--- config.mk ---
export PLATFORM = ihp-sg13g2
export DESIGN_NAME = spi_dac_receiver
export DESIGN_NICKNAME = d
export VERILOG_FILES = /design/src/rtl/spi_dac_receiver.sv
export SDC_FILE = /design/constraint.sdc
export NUM_CORES = 1
export LEC_CHECK = 0
export BUFFER_PORTS_ARGS = -buffer_cell sg13g2_buf_4
export CORE_MARGIN = 20
export CORE_UTILIZATION = 36
export DETAILED_ROUTE_END_ITERATION = 8
export GPL_TIMING_DRIVEN = 1
export PLACE_DENSITY = 0.59
export SYNTH_ARGS = -nofsm -noshare
export SYNTH_HDL_FRONTEND = slang
export SYNTH_SLANG_ARGS = --single-unit
export TNS_END_PERCENT = 1
--- constraint.sdc ---
create_clock -name clk -period 2.88 [get_ports clk]
set_input_delay 0.288 -clock clk [delete_from_list [all_inputs] [get_ports clk]]
set_output_delay 0.288 -clock clk [all_outputs]
set_load 0.02 [all_outputs]
--- src/rtl/spi_dac_receiver.sv ---
`default_nettype none
// ============================================================================
//  Module      : spi_dac_receiver
//  Description : SPI responder modelling the MCP4911 DAC input side.
//                Oversamples bCS/SCK/SDI/bLDAC on clk, shifts in one
//                MSB-first word per bCS frame, latches accepted DAC-write
//                words into an input register and transfers the input
//                register to the DAC output register on bLDAC.
//  Ports       : clk, rst          - system clock, synchronous active-high reset
//                bCS, SCK, SDI     - SPI pins, asynchronous to clk
//                bLDAC             - load-DAC bar, asynchronous to clk
//                rx_data/rx_valid  - input register and new-word pulse
//                frame_err         - pulse: frame bit count wrong
//                cmd_ignored       - pulse: full frame that is not a DAC write
//                dac_code/dac_buf/dac_gain_x1/dac_active - DAC output register
//                dac_update        - pulse: DAC output register loaded
//                busy              - a frame is open
//  Revision    : 1.0 - initial release
// ============================================================================
module spi_dac_receiver #(
    parameter int SPI_LENGTH  = 16,
    parameter int DAC_BITS    = 10,
    parameter int SYNC_STAGES = 2
) (
    input  logic                  clk,
    input  logic                  rst,
    input  logic                  bCS,
    input  logic                  SCK,
    input  logic                  SDI,
    input  logic                  bLDAC,
    output logic [SPI_LENGTH-1:0] rx_data,
    output logic                  rx_valid,
    output logic                  frame_err,
    output logic                  cmd_ignored,
    output logic [DAC_BITS-1:0]   dac_code,
    output logic                  dac_buf,
    output logic                  dac_gain_x1,
    output logic                  dac_active,
    output logic                  dac_update,
    output logic                  busy
);

    // ------------------------------------------------------------------------
    // Constants
    // ------------------------------------------------------------------------
    localparam int c_CNT_W = $clog2(SPI_LENGTH + 2);
    localparam logic [c_CNT_W-1:0] c_CNT_LEN = c_CNT_W'(SPI_LENGTH);
    localparam logic [c_CNT_W-1:0] c_CNT_MAX = c_CNT_W'(SPI_LENGTH + 1);

    localparam int c_SET_W = $clog2(SYNC_STAGES + 2);
    localparam logic [c_SET_W-1:0] c_SET_MAX = c_SET_W'(SYNC_STAGES + 1);

    localparam logic [0:0] S_IDLE  = 1'b0;
    localparam logic [0:0] S_SHIFT = 1'b1;

    // ------------------------------------------------------------------------
    // Pin synchronisers. Chains reset to the idle pin levels so that reset
    // release does not by itself fake an edge on a pin that is idle.
    // ------------------------------------------------------------------------
    logic [SYNC_STAGES-1:0] r_cs_sync;
    logic [SYNC_STAGES-1:0] r_sck_sync;
    logic [SYNC_STAGES-1:0] r_sdi_sync;
    logic [SYNC_STAGES-1:0] r_ldac_sync;
    logic                   r_cs_d;
    logic                   r_sck_d;
    logic                   r_ldac_d;

    // Post-reset qualification of bCS falling edges
    logic [c_SET_W-1:0]     r_settle;
    logic                   r_cs_armed;

    always_ff @(posedge clk) begin
        if (rst) begin
            r_cs_sync   <= {SYNC_STAGES{1'b1}};
            r_sck_sync  <= {SYNC_STAGES{1'b0}};
            r_sdi_sync  <= {SYNC_STAGES{1'b0}};
            r_ldac_sync <= {SYNC_STAGES{1'b1}};
            r_cs_d      <= 1'b1;
            r_sck_d     <= 1'b0;
            r_ldac_d    <= 1'b1;
            r_settle    <= '0;
            r_cs_armed  <= 1'b0;
        end else begin
            r_cs_sync   <= {r_cs_sync[SYNC_STAGES-2:0],   bCS};
            r_sck_sync  <= {r_sck_sync[SYNC_STAGES-2:0],  SCK};
            r_sdi_sync  <= {r_sdi_sync[SYNC_STAGES-2:0],  SDI};
            r_ldac_sync <= {r_ldac_sync[SYNC_STAGES-2:0], bLDAC};
            r_cs_d      <= r_cs_sync[SYNC_STAGES-1];
            r_sck_d     <= r_sck_sync[SYNC_STAGES-1];
            r_ldac_d    <= r_ldac_sync[SYNC_STAGES-1];
            if (r_settle != c_SET_MAX) begin
                r_settle <= r_settle + 1'b1;
            end
            // If bCS was already low at reset release, the chain flushing
            // its reset value looks like a falling edge. Only accept falls
            // once the chain has flushed and bCS has been seen high.
            if ((r_settle == c_SET_MAX) && r_cs_sync[SYNC_STAGES-1]) begin
                r_cs_armed <= 1'b1;
            end
        end
    end

    logic w_cs_s;
    logic w_sdi_s;
    logic w_ldac_s;
    logic w_cs_fall;
    logic w_cs_rise;
    logic w_sck_rise;
    logic w_ldac_fall;

    assign w_cs_s      = r_cs_sync[SYNC_STAGES-1];
    assign w_sdi_s     = r_sdi_sync[SYNC_STAGES-1];
    assign w_ldac_s    = r_ldac_sync[SYNC_STAGES-1];
    assign w_cs_fall   = r_cs_d & ~w_cs_s & r_cs_armed;
    assign w_cs_rise   = ~r_cs_d & w_cs_s;
    assign w_sck_rise  = ~r_sck_d & r_sck_sync[SYNC_STAGES-1];
    assign w_ldac_fall = r_ldac_d & ~w_ldac_s;

    // ------------------------------------------------------------------------
    // Frame FSM, shift register and output registers
    // ------------------------------------------------------------------------
    logic [0:0]            r_state;
    logic [SPI_LENGTH-1:0] r_shift;
    logic [c_CNT_W-1:0]    r_bit_cnt;
    logic [SPI_LENGTH-1:0] r_rx_data;
    logic                  r_rx_valid;
    logic                  r_frame_err;
    logic                  r_cmd_ignored;
    logic [DAC_BITS-1:0]   r_dac_code;
    logic                  r_dac_buf;
    logic                  r_dac_gain_x1;
    logic                  r_dac_active;
    logic                  r_dac_update;

    logic w_accept;
    logic w_dac_load;

    // A full-length DAC-write frame closes this cycle
    assign w_accept   = (r_state == S_SHIFT) && w_cs_rise &&
                        (r_bit_cnt == c_CNT_LEN) && !r_shift[SPI_LENGTH-1];
    assign w_dac_load = w_ldac_fall | (w_accept & ~w_ldac_s);

    always_ff @(posedge clk) begin
        if (rst) begin
            r_state       <= S_IDLE;
            r_shift       <= '0;
            r_bit_cnt     <= '0;
            r_rx_data     <= '0;
            r_rx_valid    <= 1'b0;
            r_frame_err   <= 1'b0;
            r_cmd_ignored <= 1'b0;
            r_dac_code    <= '0;
            r_dac_buf     <= 1'b0;
            r_dac_gain_x1 <= 1'b0;
            r_dac_active  <= 1'b0;
            r_dac_update  <= 1'b0;
        end else begin
            r_rx_valid    <= 1'b0;
            r_frame_err   <= 1'b0;
            r_cmd_ignored <= 1'b0;
            r_dac_update  <= 1'b0;

            case (r_state)
                S_IDLE: begin
                    if (w_cs_fall) begin
                        r_shift   <= '0;
                        r_bit_cnt <= '0;
                        r_state   <= S_SHIFT;
                    end
                end
                S_SHIFT: begin
                    // bCS rise takes priority: a coincident SCK edge is dropped
                    if (w_cs_rise) begin
                        r_state <= S_IDLE;
                        if (r_bit_cnt != c_CNT_LEN) begin
                            r_frame_err <= 1'b1;
                        end else if (r_shift[SPI_LENGTH-1]) begin
                            r_cmd_ignored <= 1'b1;
                        end else begin
                            r_rx_data  <= r_shift;
                            r_rx_valid <= 1'b1;
                        end
                    end else if (w_sck_rise) begin
                        r_shift <= {r_shift[SPI_LENGTH-2:0], w_sdi_s};
                        // Saturate one past the frame length so over-long
                        // frames stay distinguishable from exact ones
                        if (r_bit_cnt != c_CNT_MAX) begin
                            r_bit_cnt <= r_bit_cnt + 1'b1;
                        end
                    end
                end
                default: begin
                    r_state <= S_IDLE;
                end
            endcase

            // A word accepted this cycle bypasses the input register so the
            // DAC sees the new word, not the one it replaces
            if (w_dac_load) begin
                r_dac_update <= 1'b1;
                if (w_accept) begin
                    r_dac_code    <= r_shift[SPI_LENGTH-5 -: DAC_BITS];
                    r_dac_buf     <= r_shift[SPI_LENGTH-2];
                    r_dac_gain_x1 <= r_shift[SPI_LENGTH-3];
                    r_dac_active  <= r_shift[SPI_LENGTH-4];
                end else begin
                    r_dac_code    <= r_rx_data[SPI_LENGTH-5 -: DAC_BITS];
                    r_dac_buf     <= r_rx_data[SPI_LENGTH-2];
                    r_dac_gain_x1 <= r_rx_data[SPI_LENGTH-3];
                    r_dac_active  <= r_rx_data[SPI_LENGTH-4];
                end
            end
        end
    end

    assign rx_data     = r_rx_data;
    assign rx_valid    = r_rx_valid;
    assign frame_err   = r_frame_err;
    assign cmd_ignored = r_cmd_ignored;
    assign dac_code    = r_dac_code;
    assign dac_buf     = r_dac_buf;
    assign dac_gain_x1 = r_dac_gain_x1;
    assign dac_active  = r_dac_active;
    assign dac_update  = r_dac_update;
    assign busy        = (r_state == S_SHIFT);

endmodule
`default_nettype wire

==> results.sh, run 1 <==
export IMPL_worst_slew_pin_slew_ns=0.354
export IMPL_grt_max_degree=17
export IMPL_crit_required_ns=3.07
export IMPL_grt_pass1_vias=2740
export IMPL_ant_nets=0
export IMPL_slew_headroom_pct=85.9
export IMPL_path_clk_slew_ns=0.03
export IMPL_r2r_end="dac_code[8]"
export IMPL_drv_slew=0
export IMPL_ios=40
export IMPL_cts_num_sinks=68
export IMPL_rsz0062_at_grt="false"
export IMPL_r2r_start="busy"
export IMPL_synth_seq_cells=68
export IMPL_synth_cells=329
export IMPL_synth_avg_cell_area_sq_um=17.3
export IMPL_grt_pass1_wl_mm=16.6
export IMPL_finalCritPeriodShare_pct=53.5
export IMPL_die_area_sq_mm=0.0275
export IMPL_ys_types=23
export IMPL_routed_wl_metal4_um=70
export IMPL_htreeDepth=4
export IMPL_final_hold_violation_count=0
export IMPL_drtPass1Iterations=4
export IMPL_violations="max-fanout violations"
export IMPL_place_inst=439
export IMPL_crit_type="reg2reg"
export IMPL_cts_tree="built"
export IMPL_finalWirelength_mm=9.90
export IMPL_wl_metal2_mm=5.38
export IMPL_wl_metal3_mm=4.43
export IMPL_timing_critical_path_to="dac_code[8]"
export IMPL_holdCritPathClass="in2reg"
export IMPL_cap_violations=0
export IMPL_highest_layer="Metal5"
export IMPL_dpl_instance_area_sq_mm=0.00675
export IMPL_drc=0
export IMPL_core_area_sq_mm=0.0152
export IMPL_drt_iter0_drc=84
export IMPL_arrival_ns=1.72
export IMPL_nNetsFinal=464
export IMPL_cts_resized=0
export IMPL_viasPerCell=5.41
export IMPL_timing_hold_ws_ns=0.108
export IMPL_grt_usage_pct=5.16
export IMPL_fin_area_sq_mm=0.00721
export IMPL_fin_setup_tns_ns=0
export IMPL_clk_latency_ns=0.33
export IMPL_rows=32
export IMPL_finalSetupViolCount=0
export IMPL_cts_setup_buffers=0
export IMPL_worstPathMaxFanout=8
export IMPL_status="finished with violations"
export IMPL_gp_congestion=0.503
export IMPL_wl_per_cell_um=21.1
export IMPL_tap_cells=0
export IMPL_rr_worst_depth=7
export IMPL_leakage_nw=527
export IMPL_period_needed_ns=1.54
export IMPL_dieHeight_um=166
export IMPL_dr_total_vias=2533
export IMPL_fin_util_pct=47.6
export IMPL_root_buffer="buf_4"
export IMPL_ys_warnings_count=1
export IMPL_cts_buffers_inserted=17
export IMPL_drv_fanout=1
export IMPL_fin_cells=468
export IMPL_ir_worst_vdd_mv=4.27
export IMPL_power_density_mw_per_mm2=286
export IMPL_ys_seq_area_share_pct=58.6
export IMPL_netlist_area_sq_mm=0.00569
export IMPL_initial_core_util_pct=37.5
export IMPL_antenna_found_initial=0
export IMPL_cts_hold_buf=0
export IMPL_clock_path_buffers=2
export IMPL_cp_end_kind="flop"
export IMPL_area_growth_pct=26.7
export IMPL_n_antenna_cell=0
export IMPL_r2r_slack_ns=1.34
export IMPL_fillerInstances=920
export IMPL_crit_start="busy"
export IMPL_startpoint_type="flop"
export IMPL_max_freq_ghz=0.650
export IMPL_worst_clock_skew_ns=0.00327
export IMPL_grt_overflow=0
export IMPL_layout_drive_gt1_share_pct=12.0
export IMPL_port_buffers=38
export IMPL_post_dp_hpwl_mm=7.51
export IMPL_die_x_um=166
[Yosys cell counts, drive strengths merged]
cell     n  area (sq um)
dfrbpq  68          3330
nand3   52           472
a21oi   40           363
inv     34           185
buf     32           243
o21ai   18           163
nor3    17           154
a221oi  15           218
a21o    13           165
or2     11          99.8
nor2b    6          54.4
nand2b   5          45.4
nand2    4          29.0
a22oi    3          32.5
or4      3          43.5
nand3b   2          25.4
nor2     2          14.5
and3     1          12.7
nor4     1          21.8
tiehi    1          7.26
tielo    1          7.26
[per-stage QoR]
step,setup WS (ns),power [W]
2_1_floorplan,1.66,0.00135
3_3_place_gp,1.42,0.00137
3_5_place_dp,1.36,0.00137
4_1_cts,1.34,0.00208
5_1_grt,1.18,0.00213
6_report,1.34,0.00206
[sequential cells by signal, indices dropped and copies added (netlist names), 2 cells and up]
signal and flops:
dac_code 10, r_bit_cnt 5, r_cs_sync 2, r_ldac_sync 2, r_sck_sync 2, r_sdi_sync 2, r_settle 2, r_shift 16
rx_data 15
[per-layer routing]
layer   track usage (%)  vias up
Metal3             8.44       19
Metal5                0        -
Metal4                0        2
Metal2             12.7     1108
Metal1                -     1404
[cell families (layout without fill, tap and decap cells)]
family          after synthesis  in the layout  synth area share, %
simple gates                104            104                 17.1
compound gates               89             89                 16.6
flops                        68             68                 58.6
buf+inv                      66            138                 7.53
other cells                   2             69                0.255
[worst max-delay path, cell delays in order (launching register included)]
cell and delay (ns):
dfrbpq_1 0.25, nand3b_1 0.18, nor4_2 0.24, buf_1 0.20
buf_1 0.15, buf_1 0.18, a21o_1 0.15, a221oi_1 0.04
[layout by cell type, fill, tap and decap left out, drive strengths merged]
cell type and count:
nand3b 2, o21ai 18, a21o 13, and3 1, nand2 4, nor3 17, or4 3, dfrbpq 68
buf 92, a22oi 3, nor4 1, nor2 2, or2 11, tiehi 68, tielo 1, nand2b 5
a21oi 40, a221oi 15, nand3 52, inv 46, nor2b 6
[final cells by class]
| class | instances | area [sq um] | area share (%) |
|---|---|---|---|
| tie cells | 69 | 501 | 6.95 |
| flip-flops and latches | 68 | 3330 | 46.2 |
| multi-input cells | 193 | 1910 | 26.6 |
| repair buffers | 75 | 820 | 11.4 |
| clock inverters | 12 | 65.3 | 0.906 |
| clock buffers | 17 | 392 | 5.44 |
| inverters | 34 | 185 | 2.57 |
[how the worst min path moves through the flow]
stage	startpoint	endpoint	slack, ns	cells after the start
after floorplan	r_sck_sync[0]	r_sck_sync[1]	0.25	1
after global placement	r_sdi_sync[0]	r_sdi_sync[1]	0.25	1
after detailed placement	r_sdi_sync[0]	r_sdi_sync[1]	0.25	1
after CTS	SDI	r_sdi_sync[0]	0.1	2
after global routing	SCK	r_sck_sync[0]	0.08	2
final	SDI	r_sdi_sync[0]	0.11	2
[power by group]
group,total (W),switching [W],internal [W]
clock,0.000700,0.000269,0.000430
sequential,0.00130,0.00000569,0.00129
combinational,0.0000652,0.0000397,0.0000254
total,0.00206,0.000314,0.00175
(Power assumes the default switching activity.)
==> run 2: changes to the inputs <==
- ABC_AREA: not set -> 1
- PLACE_DENSITY: 0.59 -> 0.61
- clock period: 2.88 -> 1.4 ns (I/O delays scaled with it)
==> results.sh, run 2 <==
export IMPL_status="finished with violations"
export IMPL_violations="max-fanout violations"
export IMPL_viasPerCell=4.79
export IMPL_grt_pass1_vias=2467
export IMPL_antenna_found_initial=0
export IMPL_fillerInstances=926
export IMPL_slew_headroom_pct=91.4
export IMPL_p_total_w=0.00426
export IMPL_gp_congestion=0.476
export IMPL_netlist_area_sq_mm=0.00554
export IMPL_arrival_ns=1.45
export IMPL_crit_required_ns=1.60
export IMPL_place_inst=453
export IMPL_max_freq_ghz=0.805
export IMPL_wl_metal2_mm=4.93
export IMPL_synth_common_cells="nand2_1 (84), dfrbpq_1 (68), inv_1 (34)"
export IMPL_drv_fanout=1
export IMPL_crit_type="reg2reg"
export IMPL_leakage_nw=517
export IMPL_rsz0062_at_grt="false"
export IMPL_fin_cells=489
export IMPL_highest_layer="Metal4"
export IMPL_fin_ws_ns=0.157
export IMPL_htreeDepth=4
export IMPL_worstPathMaxFanout=8
export IMPL_ant_nets=0
export IMPL_drv_slew=0
export IMPL_synth_avg_cell_area_sq_um=16.3
export IMPL_holdCritPathClass="reg2reg"
export IMPL_final_hold_violation_count=0
export IMPL_startpoint_type="flop"
export IMPL_synthTopCellsByArea="dfrbpq_1 (60%), nand2_1 (11%), nor2b_1 (4.1%)"
export IMPL_drt_iter0_drc=67
export IMPL_grt_overflow=0
export IMPL_finalWirelength_mm=9.00
export IMPL_dp_slack_ns=0.132
export IMPL_period_needed_ns=1.24
export IMPL_ios=40
export IMPL_largest_reg_flops=16
export IMPL_clk_latency_ns=0.33
export IMPL_fin_setup_tns_ns=0
export IMPL_routed_wl_metal4_um=68
export IMPL_area_growth_pct=29.6
export IMPL_layout_common_cells="nand2_1 (84), dfrbpq_1 (68), tiehi (68)"
export IMPL_synth_most_common_cell="nand2_1"
export IMPL_drtPass1Iterations=4
export IMPL_layout_drive_gt1_share_pct=14.9
export IMPL_wl_per_cell_um=18.4
export IMPL_path_clk_slew_ns=0.03
export IMPL_finalSetupViolCount=0
export IMPL_synth_ff_type="dfrbpq_1"
export IMPL_grt_pass1_wl_mm=14.8
export IMPL_initial_core_util_pct=37.0
export IMPL_rows=32
export IMPL_ys_seq_area_share_pct=60.1
export IMPL_power_density_mw_per_mm2=594
export IMPL_grt_max_degree=17
export IMPL_synth_cells=339
export IMPL_dieHeight_um=164
export IMPL_ys_types=23
export IMPL_drc=0
export IMPL_die_area_sq_mm=0.0269
export IMPL_cts_num_sinks=68
export IMPL_core_area_sq_mm=0.0150
export IMPL_die_x_um=164
export IMPL_ys_warnings_count=1
export IMPL_cts_buffers_inserted=17
export IMPL_synth_seq_cells=68
export IMPL_synth_top_area_share_pct=60.1
export IMPL_root_buffer="buf_4"
export IMPL_cap_violations=0
export IMPL_grt_usage_pct=4.89
export IMPL_n_antenna_cell=0
export IMPL_port_buffers=38
export IMPL_worst_clock_skew_ns=0.00598
export IMPL_cts_tree="built"
export IMPL_cp_end_kind="flop"
export IMPL_clock_path_buffers=2
export IMPL_post_synth_top_area_cell="dfrbpq_1"
export IMPL_worst_slew_pin_slew_ns=0.217
export IMPL_top_register="r_shift"
export IMPL_post_dp_hpwl_mm=6.81
export IMPL_tap_cells=0
export IMPL_ir_worst_vdd_mv=9.80
export IMPL_nNetsFinal=485
export IMPL_finalCritPeriodShare_pct=88.8
export IMPL_final_common_cell="nand2_1"
export IMPL_dr_total_vias=2342
export IMPL_wl_metal3_mm=4.00
[run 2: changes by cell type in the layout (fill, tap and decap cells not counted), sizes merged, moves of 6 or more]
| cell | delta |
|---|---|
| nand3 | -39 |
| a221oi | -15 |
| nor3 | -6 |
| a21oi | -15 |
| o21ai | -10 |
| nor2 | +29 |
| nor2b | +19 |
| nand2b | +13 |
| a21o | -13 |
| nand2 | +83 |
| buf | -11 |
| or2 | -11 |
[run 2: area by class of cell]
cell class	instances	area, sq um	share of cell area, %
Sequential cell	68	3330	46.4
Tie cell	69	501	6.97
Clock inverter	12	65.3	0.910
Timing Repair Buffer	69	833	11.6
Inverter	34	185	2.58
Multi-Input combinational cell	220	1870	26.1
Clock buffer	17	392	5.46
[run 2: logic make-up after synthesis]
logic type | count (synthesis) | synth area share (%)
buffers and inverters | 49 | 5.83
other | 2 | 0.262
AO/OA/AOI/OAI | 33 | 5.50
flip-flops | 68 | 60.1
AND/OR/NAND/NOR | 187 | 28.3
[run 2: power by group]
group	total (W)	internal, W	switching, W
Combinational	0.000157	0.0000697	0.0000870
Sequential	0.00267	0.00265	0.0000121
Clock	0.00144	0.000886	0.000552
Total	0.00426	0.00361	0.000651
[run 2: path summary, 6_finish.rpt]
check                     start            end  slack, ns  depth (start not counted)
setup / recovery           busy     r_shift[3]       0.16                          8
hold / removal    r_sck_sync[0]  r_sck_sync[1]       0.26                          1
setup reg to reg           busy     r_shift[3]       0.16                          8
hold reg to reg   r_sck_sync[0]  r_sck_sync[1]       0.26                          1
[run 2: metal layers]
metal,up-vias,GRT usage [%]
Metal5,-,0
Metal4,0,0
Metal2,998,11.9
Metal3,15,8.10
Metal1,1329,-
[run 2: critical path, stage by stage, from the launching register on]
cell and delay (ns):
dfrbpq_1 0.23, inv_1 0.14, nand2_1 0.10, nand3_1 0.05, buf_4 0.11, buf_1 0.13
buf_1 0.18, nand2_1 0.08, a21oi_1 0.08
[run 2: timing repair]
| action | 4_1_cts | 5_1_grt |
|---|---|---|
| setup buffers | 0 | 2 |
| endpoints found under the setup margin | 0 | 14 |
| hold buffers | 5 | 0 |
| endpoints found under the hold margin | 6 | 0 |
| resized for setup | 0 | 1 |
[run 2: per-stage QoR]
stage	hold WS, ns	utilization, %	cell area, sq um
after CTS	0.261	47.8	7160
final	0.259	47.9	7180
after detailed placement	0.251	44.2	6620
after global routing	0.271	47.9	7180
after floorplan	0.230	-	6030
after global placement	0.248	44.2	6620
==> run 3: changes to the inputs <==
- BUFFER_PORTS_ARGS: -buffer_cell sg13g2_buf_4 -> -buffer_cell sg13g2_buf_2
- CORE_UTILIZATION: 36 -> 50
- PLACE_DENSITY: 0.61 -> 0.79
==> results.sh, run 3 (synthesis results as in run 2) <==
export IMPL_fin_util_pct=65.2
export IMPL_dpl_instance_area_sq_mm=0.00641
export IMPL_nNetsFinal=483
export IMPL_drt_iter0_drc=148
export IMPL_grt_pass1_vias=2433
export IMPL_core_area_sq_mm=0.0107
export IMPL_post_dp_hpwl_mm=6.82
export IMPL_grt_max_degree=17
export IMPL_min_to="r_sck_sync[1]"
export IMPL_top_register="r_shift"
export IMPL_path_clk_slew_ns=0.03
export IMPL_path_cells="inv_1 -> nand2_1 -> nand3_1 -> buf_1 -> buf_1 -> nor3_1 -> nor3_1"
export IMPL_wl_metal2_mm=5.04
export IMPL_rr_worst_depth=7
export IMPL_worst_clock_skew_ns=0.00266
export IMPL_die_x_um=145
export IMPL_cap_violations=0
export IMPL_dr_total_vias=2344
export IMPL_fillerInstances=558
export IMPL_leakage_nw=264
export IMPL_violations="max-fanout violations"
export IMPL_finalWirelength_mm=8.82
export IMPL_drc=0
export IMPL_power_density_mw_per_mm2=609
export IMPL_min_path_cells=1
export IMPL_period_needed_ns=1.25
export IMPL_status="finished with violations"
export IMPL_max_freq_ghz=0.802
export IMPL_final_common_cell="nand2_1"
export IMPL_rows=27
export IMPL_slowest_delay_ns=0.25
export IMPL_area_growth_pct=25.6
export IMPL_worst_slew_pin_slew_ns=0.262
export IMPL_fin_area_sq_mm=0.00696
export IMPL_grt_overflow=0
export IMPL_holdCritPathClass="reg2reg"
export IMPL_clk_latency_ns=0.33
export IMPL_root_buffer="buf_4"
export IMPL_cts_resized=0
export IMPL_worstPathMaxFanout=8
export IMPL_clock_path_buffers=2
export IMPL_tap_cells=0
export IMPL_ir_worst_vdd_mv=5.70
export IMPL_drtPass1Iterations=4
export IMPL_timing_hold_ws_ns=0.260
export IMPL_p_total_w=0.00424
export IMPL_largest_reg_flops=16
export IMPL_antenna_found_initial=0
export IMPL_die_area_sq_mm=0.0211
export IMPL_final_hold_violation_count=0
export IMPL_crit_required_ns=1.61
export IMPL_layout_common_cells="nand2_1 (84), dfrbpq_1 (68), tiehi (68)"
export IMPL_cts_num_sinks=68
export IMPL_cts_tree="built"
export IMPL_min_delay_start="r_sck_sync[0]"
export IMPL_cp_end_kind="flop"
export IMPL_drv_slew=0
export IMPL_ant_nets=0
export IMPL_layout_drive_gt1_share_pct=15.0
export IMPL_ios=40
export IMPL_highest_layer="Metal4"
export IMPL_gp_congestion=0.508
export IMPL_wl_per_cell_um=18.1
export IMPL_finalSetupViolCount=0
export IMPL_grt_usage_pct=6.00
export IMPL_r2r_end="r_bit_cnt[0]"
export IMPL_arrival_ns=1.45
export IMPL_crit_type="reg2reg"
export IMPL_slew_headroom_pct=89.6
export IMPL_dieHeight_um=145
export IMPL_wl_metal3_mm=3.56
export IMPL_slowest_stage="dfrbpq_1"
export IMPL_r2r_slack_ns=0.15
export IMPL_fin_setup_tns_ns=0
export IMPL_viasPerCell=4.81
export IMPL_rsz0062_at_grt="false"
export IMPL_port_buffers=38
export IMPL_finalCritPeriodShare_pct=89.0
export IMPL_initial_core_util_pct=51.9
export IMPL_cts_buffers_inserted=17
export IMPL_htreeDepth=4
export IMPL_startpoint_type="flop"
export IMPL_drv_fanout=1
export IMPL_grt_pass1_wl_mm=14.5
export IMPL_r2r_start="busy"
export IMPL_n_antenna_cell=0
export IMPL_routed_wl_metal4_um=230
==> run 3: cell count changes in the layout (fill, tap and decap cells not counted) <==
cell   change
buf_1      -2
buf_4     -38
buf_2     +38
==> run 3: timing repair <==
action | CTS | global route
setup buffers | 0 | 1
hold buffers | 5 | 0
hold endpoints to repair | 7 | 0
endpoints found under the setup margin | 0 | 9
==> run 3: layout make-up <==
class                      instances  area, sq um  area share [%]
tie                               69          501            7.20
inverter                          34          185            2.66
clock buffer                      17          392            5.63
sequential                        68         3330            47.9
timing repair buffer              67          611            8.79
multi-input combinational        220         1870            26.9
clock inverter                    12         65.3           0.939
==> run 3: power by group <==
group | switching [W] | internal [W] | total [W]
Sequential | 0.0000104 | 0.00265 | 0.00266
Clock | 0.000539 | 0.000885 | 0.00142
Combinational | 0.0000878 | 0.0000591 | 0.000147
==> run 3: routing by layer <==
metal	track usage, %	vias up
Metal5	0	-
Metal4	0.0656	0
Metal3	8.57	36
Metal2	16.3	980
Metal1	-	1328
==> run 3: how the worst max path moves through the flow <==
stage	from	endpoint	slack (ns)
2_1_floorplan	busy	dac_code[4]	0.25
5_1_grt	busy	r_bit_cnt[0]	0.02
3_5_place_dp	busy	r_shift[4]	0.15
6_report	busy	r_bit_cnt[0]	0.15
4_1_cts	busy	r_shift[4]	0.12
3_3_place_gp	busy	r_shift[10]	0.15
==> run 3: worst max-delay path, delay by kind of cell (launching register included) <==
family / cells / cell delay [ns]
and+or+nand+nor: 4 / 0.44
buffers and inverters: 3 / 0.43
DFF: 1 / 0.25
==> run 3: metrics by stage <==
step / setup WS (ns) / cells
5_1_grt: 0.0228 / 487
3_3_place_gp: 0.150 / 452
2_1_floorplan: 0.248 / 406
6_report: 0.153 / 487
4_1_cts: 0.119 / 486
3_5_place_dp: 0.147 / 452
